`src/rtl/data_memory_ctrl.sv`:
```
// Data memory for the MIPS MEM stage: byte/half/word access with byte lanes,
// signed/unsigned load extension, error flagging and an optional post-reset clear sweep.
module data_memory_ctrl #(
    parameter int unsigned DEPTH          = 64,
    parameter int unsigned ADDR_W         = 32,
    parameter bit          CLEAR_ON_RESET = 1'b1
) (
    input  logic              clk,
    input  logic              rst_n,
    input  logic              req_valid,
    output logic              req_ready,
    input  logic              req_we,
    input  logic [1:0]        req_size,
    input  logic              req_unsigned,
    input  logic [ADDR_W-1:0] req_addr,
    input  logic [31:0]       req_wdata,
    output logic              rsp_valid,
    output logic [31:0]       rsp_rdata,
    output logic              rsp_err,
    output logic              init_done
);

    localparam int unsigned IDX_W = $clog2(DEPTH);

    typedef enum logic [0:0] {
        StClear,
        StIdle
    } state_e;

    state_e           state_q, state_d;
    logic [IDX_W-1:0] cnt_q, cnt_d;
    logic             clear_we;

    logic [31:0]      mem [DEPTH];

    logic [IDX_W-1:0] idx;
    logic [1:0]       lane;
    logic             out_of_range;
    logic             misaligned;
    logic             err;
    logic             accept;
    logic             store_we;
    logic [3:0]       wr_be;
    logic [31:0]      wr_data;
    logic [31:0]      rd_word;
    logic [7:0]       rd_byte;
    logic [15:0]      rd_half;
    logic [31:0]      load_val;

    logic             rsp_valid_q;
    logic             rsp_err_q;
    logic [31:0]      rsp_rdata_q;

    // State register; reset restarts the sweep from word 0.
    always_ff @(posedge clk) begin
        if (!rst_n) begin
            state_q <= CLEAR_ON_RESET ? StClear : StIdle;
            cnt_q   <= '0;
        end else begin
            state_q <= state_d;
            cnt_q   <= cnt_d;
        end
    end

    // Next state: sweep one word per cycle, then sit in IDLE serving requests.
    always_comb begin
        state_d  = state_q;
        cnt_d    = cnt_q;
        clear_we = 1'b0;
        unique case (state_q)
            StClear: begin
                clear_we = 1'b1;
                cnt_d    = cnt_q + 1'b1;
                if (cnt_q == IDX_W'(DEPTH - 1)) begin
                    state_d = StIdle;
                end
            end
            StIdle: begin
                state_d = StIdle;
            end
        endcase
    end

    assign req_ready = (state_q == StIdle);
    assign init_done = (state_q == StIdle);

    // Address decode and error classification.
    always_comb begin
        idx          = req_addr[IDX_W+1:2];
        lane         = req_addr[1:0];
        out_of_range = (req_addr >> (IDX_W + 2)) != '0;
        misaligned   = ((req_size == 2'b01) && lane[0]) ||
                       ((req_size == 2'b10) && (lane != 2'b00));
        err          = out_of_range || misaligned || (req_size == 2'b11);
        accept       = req_valid && req_ready;
        store_we     = accept && req_we && !err;
    end

    // Lane enables and replicated write data so each lane sees its own bits.
    always_comb begin
        wr_be   = 4'b0000;
        wr_data = req_wdata;
        unique case (req_size)
            2'b00: begin
                wr_be   = 4'b0001 << lane;
                wr_data = {4{req_wdata[7:0]}};
            end
            2'b01: begin
                wr_be   = lane[1] ? 4'b1100 : 4'b0011;
                wr_data = {2{req_wdata[15:0]}};
            end
            2'b10: begin
                wr_be   = 4'b1111;
                wr_data = req_wdata;
            end
            2'b11: begin
                wr_be   = 4'b0000;
                wr_data = req_wdata;
            end
        endcase
    end

    // RAM array: clear sweep or lane-masked store; nothing written while in reset.
    always_ff @(posedge clk) begin
        if (rst_n) begin
            if (clear_we) begin
                mem[cnt_q] <= '0;
            end else if (store_we) begin
                for (int i = 0; i < 4; i++) begin
                    if (wr_be[i]) begin
                        mem[idx][8*i +: 8] <= wr_data[8*i +: 8];
                    end
                end
            end
        end
    end

    // Load lane selection and extension.
    always_comb begin
        rd_word  = mem[idx];
        rd_byte  = rd_word[{lane, 3'b000} +: 8];
        rd_half  = lane[1] ? rd_word[31:16] : rd_word[15:0];
        load_val = '0;
        unique case (req_size)
            2'b00:   load_val = req_unsigned ? {24'h0, rd_byte} : {{24{rd_byte[7]}}, rd_byte};
            2'b01:   load_val = req_unsigned ? {16'h0, rd_half} : {{16{rd_half[15]}}, rd_half};
            2'b10:   load_val = rd_word;
            2'b11:   load_val = '0;
        endcase
    end

    // Response register: one pulse per accepted request, dropped by reset.
    always_ff @(posedge clk) begin
        if (!rst_n) begin
            rsp_valid_q <= 1'b0;
            rsp_err_q   <= 1'b0;
            rsp_rdata_q <= '0;
        end else begin
            rsp_valid_q <= accept;
            rsp_err_q   <= accept && err;
            rsp_rdata_q <= (accept && !err && !req_we) ? load_val : '0;
        end
    end

    assign rsp_valid = rsp_valid_q;
    assign rsp_err   = rsp_err_q;
    assign rsp_rdata = rsp_rdata_q;

endmodule

```
`config.mk`:
```
export PLATFORM = ihp-sg13g2
export DESIGN_NAME = data_memory_ctrl
export DESIGN_NICKNAME = d
export VERILOG_FILES = /design/src/rtl/data_memory_ctrl.sv
export SDC_FILE = /design/constraint.sdc
export NUM_CORES = 2
export LEC_CHECK = 0
export CAP_MARGIN = 20
export CORE_AREA = 35 35 562 565
export DETAILED_ROUTE_END_ITERATION = 7
export DIE_AREA = 0 0 597 600
export DONT_BUFFER_PORTS = 1
export GPL_TIMING_DRIVEN = 0
export HOLD_SLACK_MARGIN = 0.06
export PLACE_DENSITY = 0.87
export SLEW_MARGIN = 20
export SYNTH_ARGS = -nofsm -noshare
export SYNTH_HDL_FRONTEND = slang
export SYNTH_SLANG_ARGS = --single-unit
export TNS_END_PERCENT = 1
```
`constraint.sdc`:
```
create_clock -name clk -period 3.2 [get_ports clk]
set_input_delay 0 -clock clk [delete_from_list [all_inputs] [get_ports clk]]
set_output_delay 0 -clock clk [all_outputs]
set_load 0.02 [all_outputs]
```
Word-level counts from Yosys, hierarchy flattened
Memories as Yosys holds them, arrays and structs flattened.
Index checks and enable logic that the tools add are counted.
{ "word_totals": {"regBits": 41, "ram_bits": 2048, "in_bits": 71, "out_inout_bits": 36, "elab_cells": 68, "n_memories": 1} }
{ "classes": {"n_addsub": 1, "eq_ne": 4, "shift": 2, "mux": 35, "n_bitwise": 1, "reduce_logical": 19} }
{ "memory_table": {"columns": ["memory", "depth", "word_bits", "rd", "rd_ports_with_merged_regs", "write_ports", "line_no", "source"], "rows": [
  ["mem", 64, 32, 1, 0, 1, "34", "logic [31:0] mem [DEPTH];"]
]} }
{ "ops": {"columns": ["op", "count"], "rows": [
  ["32-bit case mux with 4 select lines", 1],
  ["32-bit two-way mux", 3],
  ["32-bit case mux with 3 select lines", 1],
  ["32-bit nonzero test", 1],
  ["32-bit OR reduction", 1],
  ["32-bit by 6-bit indexed part select with 8-bit output", 1],
  ["1-bit two-way mux", 24],
  ["16-bit two-way mux", 1],
  ["4-bit case mux with 4 select lines", 1],
  ["1-bit logical AND", 8],
  ["4-bit two-way mux", 2],
  ["6-bit by 1-bit adder with 6-bit output, second input constant", 1],
  ["6-bit == test, second input constant", 1],
  ["6-bit two-way mux", 1],
  ["2-bit == test, second input constant", 2],
  ["1-bit by 2-bit left shift with 4-bit output, first input constant", 1],
  ["1-bit logical OR", 3],
  ["2-bit by 1-bit == test with 1-bit output, second input constant", 1],
  ["1-bit logical NOT", 2],
  ["2-bit logical NOT", 1],
  ["1-bit case mux with 2 select lines", 1],
  ["2-bit AND reduction", 1],
  ["2-bit nonzero test", 1],
  ["2-bit OR reduction", 1],
  ["1-bit inverter", 1]
]} }

Longest topological paths before layout
{ "depth": {"depth_word": 13, "mapped_depth": 15, "mapped_depth_nobuf": 8} }

Least setup slack after synthesis
OpenSTA, ideal clock, no wires.
{ "synth_path": {"path_type": "register to register", "start": "register state_q, in the netlist init_done", "end": "memory mem[61][24]", "setup_time_ns": 0.122, "arrival_ns": 1.622, "required_time_ns": 3.078, "slack_ns": 1.457, "stages_incl_launch_ff": 15, "path_buffers": 6, "synth_period_minus_slack_ns": 1.743, "path_cell_list": "dfrbpq_1 buf_8 nand3_1 buf_1 nor2_1 nand4_1 buf_8 buf_16 nor3_2 nand2b_1 buf_8 nand2_2 nor2_2 buf_8 mux2_1"} }
{ "synth_between": {"elab_chain_cells": 9, "elab_cells_between_ends": 26, "cone_classes": "mux: 22; reduce/logical: 4"} }
{ "synth_lines": {"columns": ["element", "line_no", "source"], "rows": [
  ["start, declared", "30", "state_e state_q, state_d;"],
  ["start signal, assigned", "57", "state_q <= CLEAR_ON_RESET ? StClear : StIdle;"],
  ["start signal, assigned", "60", "state_q <= state_d;"],
  ["1-bit logical AND", "95", "accept = req_valid && req_ready;"],
  ["1-bit logical AND (2 in series)", "96", "store_we = accept && req_we && !err;"],
  ["1-bit two-way mux", "128", "end else if (store_we) begin"],
  ["1-bit two-way mux", "126", "if (clear_we) begin"],
  ["1-bit two-way mux", "125", "if (rst_n) begin"],
  ["1-bit two-way mux (not written as such)", "131", "mem[idx][8*i +: 8] <= wr_data[8*i +: 8];"],
  ["32-bit OR reduction (no line)", null, null],
  ["32-bit two-way mux (no line), or another cell as far along", null, null],
  ["end, declared", "34", null]
]} }
Several ways; a longest one is shown, not always the timed one.

Worst setup path in the final report
{ "layout_path": {"start": "input req_addr[4]", "end": "register rsp_rdata_q[13], in the netlist rsp_rdata[13]"} }
{ "layout_between": {"elab_chain_cells": 4, "elab_cells_between_ends": 6, "cone_classes": "shift: 1; mux: 4; memory: 1"} }
{ "layout_lines": {"columns": ["element", "line_no", "source"], "rows": [
  ["start, declared", "15", "input logic [ADDR_W-1:0] req_addr,"],
  ["memory 64 x 32 bit *", null, null],
  ["32-bit by 6-bit indexed part select with 8-bit output / 16-bit two-way mux (equally long branches)", "141, 142", null],
  ["32-bit two-way mux (on tied branches)", "145, 146", null],
  ["32-bit case mux with 4 select lines *", "144", "unique case (req_size)"],
  ["end signal, assigned", "161", "rsp_rdata_q <= (accept && !err && !req_we) ? load_val : '0;"],
  ["end, declared", "52", "logic [31:0] rsp_rdata_q;"]
]} }
Every way passes the cells marked *; elsewhere a longest branch is shown, timed or not.
A chain may end at the register's enable or synchronous reset.

==> results.md <==
- Outcome: finished, violations left
- Failing checks: max-fanout violations, negative setup slack
- Final WS setup: -218 ps
- Drt via density: 7.44
- Crit path cell chain: buf_8 -> buf_4 -> buf_8 -> buf_2 -> buf_4 -> buf_8 -> buf_4 -> buf_8 -> buf_4 -> buf_8 -> buf_4 -> buf_4 -> buf_2 -> mux4_1 -> nand3_1 -> nand4_1 -> buf_2 -> a21oi_1 -> nand3_1
- Unrepaired setup endpoints after global routing: true
- Share of layout cells above drive strength 1: 0.164
- GR Util Metal3: 0.303
- Total Nets Final: 9,728
- Via Count: 72,000
- Antenna viol nets, final: 0
- Hold Path Class: primary input to flop
- Port Buffers: 0
- Crit path DAT: 3600 ps
- GR Util Metal4: 0.0586
- H-tree lvl count: 6
- Clock latency at the later pin of the worst-skew pair: 460 ps
- Num CTS Buffers: 343
- Final wirelength: 570,000 um
- Crit path top cell by count: buf_4
- Fill count: 8,711
- Clk_skew: 16.2 ps
- Io pins: 107
- Die X-Extent: 597 um
- Grt total ovfl: 0
- Avg Inst Size Synth: 27.5 sq um
- Synth Cell Area: 185,000 sq um
- Antenna violations before repair: 11
- Crit Path Max Fanout: 8
- Crit path launch type: primary input
- Max Slew Vio Count: 0
- Max stage delay on crit path: 400 ps
- Max cap viols: 0
- Area of the die: 358,000 sq um
- R2r worst-path depth: 17
- Crit end category: flop
- Area growth syn-to-layout: 20.1%
- Slew @ Worst Pin: 832 ps
- Most common cell after layout, fill and taps aside: mux2_1
- Worst Hold Depth: 5
- Synth warn: 1
- Drc violations: 0
- Sink Count: 2,089
- Final hold violations: 0
- Tapcells: 0
- CP required: 3380 ps
- Period Utilization, post-route: 1.07
- Largest net degree at the start of global routing: 17
- Final Wtd Congestion: 0.629
- DR pass1 iterations: 5
- Distinct cells, synth: 39
- Max-fanout violation count: 1
- CP max stage cell: nand3_1
- Sequential cell area fraction in the yosys report: 0.553
- Fin crit period: 3420 ps
- Iter 0 DRT Violations: 8,769
- PwrDens: 284 nW/um^2
- Setup TNS: -4710 ps
- Relative slew slack: 0.668
- IR drop worst, VDD: 6800 uV
- Routed length per instance: 58.8 um
- Vias in the first global route: 68,500
- Starting density of the core: 0.669
- # setup viols final: 168
- CTS tree: built
- Core area: 277,000 sq um
- Leakage Power: 5380 nW
- Syn Inst Count: 6,716
- FMAX: 293 MHz
- Grt Metal2 use: 0.439
- Total track usage: 0.197
- Longest Clk Path Bufs: 4
- CTS Root Cell: buf_16
- Core Rows: 139
- Die height: 600 um
- Most frequent cells in the layout: 2,134 x mux2_1, 2,089 x tiehi, 2,088 x dfrbpq_1, 549 x mux4_1, 396 x buf_4
- CP Class: primary input to flop
- Final HPWL DP: 436,000 um
- Power after layout: 63.1 mW
- Reg clk slew, reported paths: 20 ps
- First-pass GRT wire length: 746,000 um
- Yosys reg bits: 2,089
- Busiest grt layer: Metal2
-- repair_timing --
| action | in CTS | in global routing |
|---|---|---|
| setup endpoints to repair | 1704 | 884 |
| setup buffers | 12 | 1 |
| hold endpoints to repair | 235 | 0 |
| gates cloned | 0 | 0 |
| resized for setup | 289 | 87 |
| hold buffers | 40 | 0 |
| pin swaps | 12 | 8 |
-- cell type report --
class	count	area, sq um	share of cell area
Multi-Input combinational cell	3775	70200	0.316
Clock inverter	1	5.44	0.0000245
Sequential cell	2089	102000	0.461
Timing Repair Buffer	508	5360	0.0241
Clock buffer	362	16400	0.0739
Tie cell	2089	15200	0.0683
Buffer	831	12500	0.0563
Inverter	20	111	0.000498
Antenna cell	9	49.0	0.000221
-- final timing paths --
kind | start | endpoint | slack (ps)
setup / recovery | req_addr[4] | rsp_rdata[13] | -220
hold reg to reg | mem[51][12] | mem[51][12] | 310
setup reg to reg | init_done | mem[60][6] | 30
hold / removal | req_wdata[4] | mem[63][20] | 180
-- state kept, by name, summed over array words and instances, names as in the netlist --
signal / flops
cnt_q: 6
init_done: 1
mem: 2048
rsp_err: 1
rsp_rdata: 32
rsp_valid: 1
-- metal layers --
layer	up-vias	wire length [um]
Metal5	-	7100
Metal4	544	78500
Metal2	35600	246000
Metal1	30500	-
Metal3	5396	238000
-- critical path: cells and delay by family --
kind	cells	cell delay (ps)
compound gates	1	80
buf+inv	14	2570
mux	1	310
simple gates	3	590
-- through the flow --
stage | cells | setup slack [ps] | hold slack (ps) | utilization | cell area [sq um]
final | 9684 | -218 | 182 | 0.803 | 222000
after detailed placement | 9262 | -3110 | 196 | 0.736 | 204000
after global routing | 9675 | -20.3 | 76.0 | 0.803 | 222000
after CTS | 9675 | -1.65 | 62.0 | 0.801 | 222000
after global placement | 8804 | 35.4 | 192 | 0.723 | 200000
after floorplan | 8804 | 1460 | 155 | - | 200000
-- synthesized netlist by cell type, drive strengths merged --
| cell type | count | area share |
|---|---|---|
| inv | 20 | 0.00060 |
| nor4 | 18 | 0.0012 |
| a21o | 14 | 0.00097 |
| a21oi | 65 | 0.0038 |
| nand2b | 80 | 0.0039 |
| and4 | 7 | 0.00055 |
| buf | 831 | 0.067 |
| a22oi | 67 | 0.0039 |
| or3 | 2 | 0.00014 |
| nor3 | 59 | 0.0033 |
| nand2 | 249 | 0.011 |
| o21ai | 97 | 0.0048 |
| or2 | 14 | 0.00069 |
| mux4 | 549 | 0.11 |
| mux2 | 2135 | 0.21 |
| or4 | 5 | 0.00039 |
| a221oi | 33 | 0.0026 |
| nor2 | 205 | 0.0098 |
| nor2b | 42 | 0.0023 |
| xnor2 | 5 | 0.00039 |
| tiehi | 1 | 0.000039 |
| and2 | 52 | 0.0025 |
| dfrbpq | 2089 | 0.55 |
| nand4 | 16 | 0.00094 |
| nand3 | 56 | 0.0027 |
| and3 | 5 | 0.00034 |
-- where the power goes --
part	internal [mW]	total, mW	switching [mW]
clock	16.5	24.9	8.43
sequential	35.4	35.4	0.000495
combinational	1.16	2.80	1.64
-- logic make-up after synthesis --
group / share of synthesized area
compound gates: 0.0160
xor+xnor: 0.000392
buf+inv: 0.0678
flops: 0.553
mux: 0.322
other cells: 0.0000392
simple gates: 0.0401
Note: power is estimated with default switching activity, not from simulation.
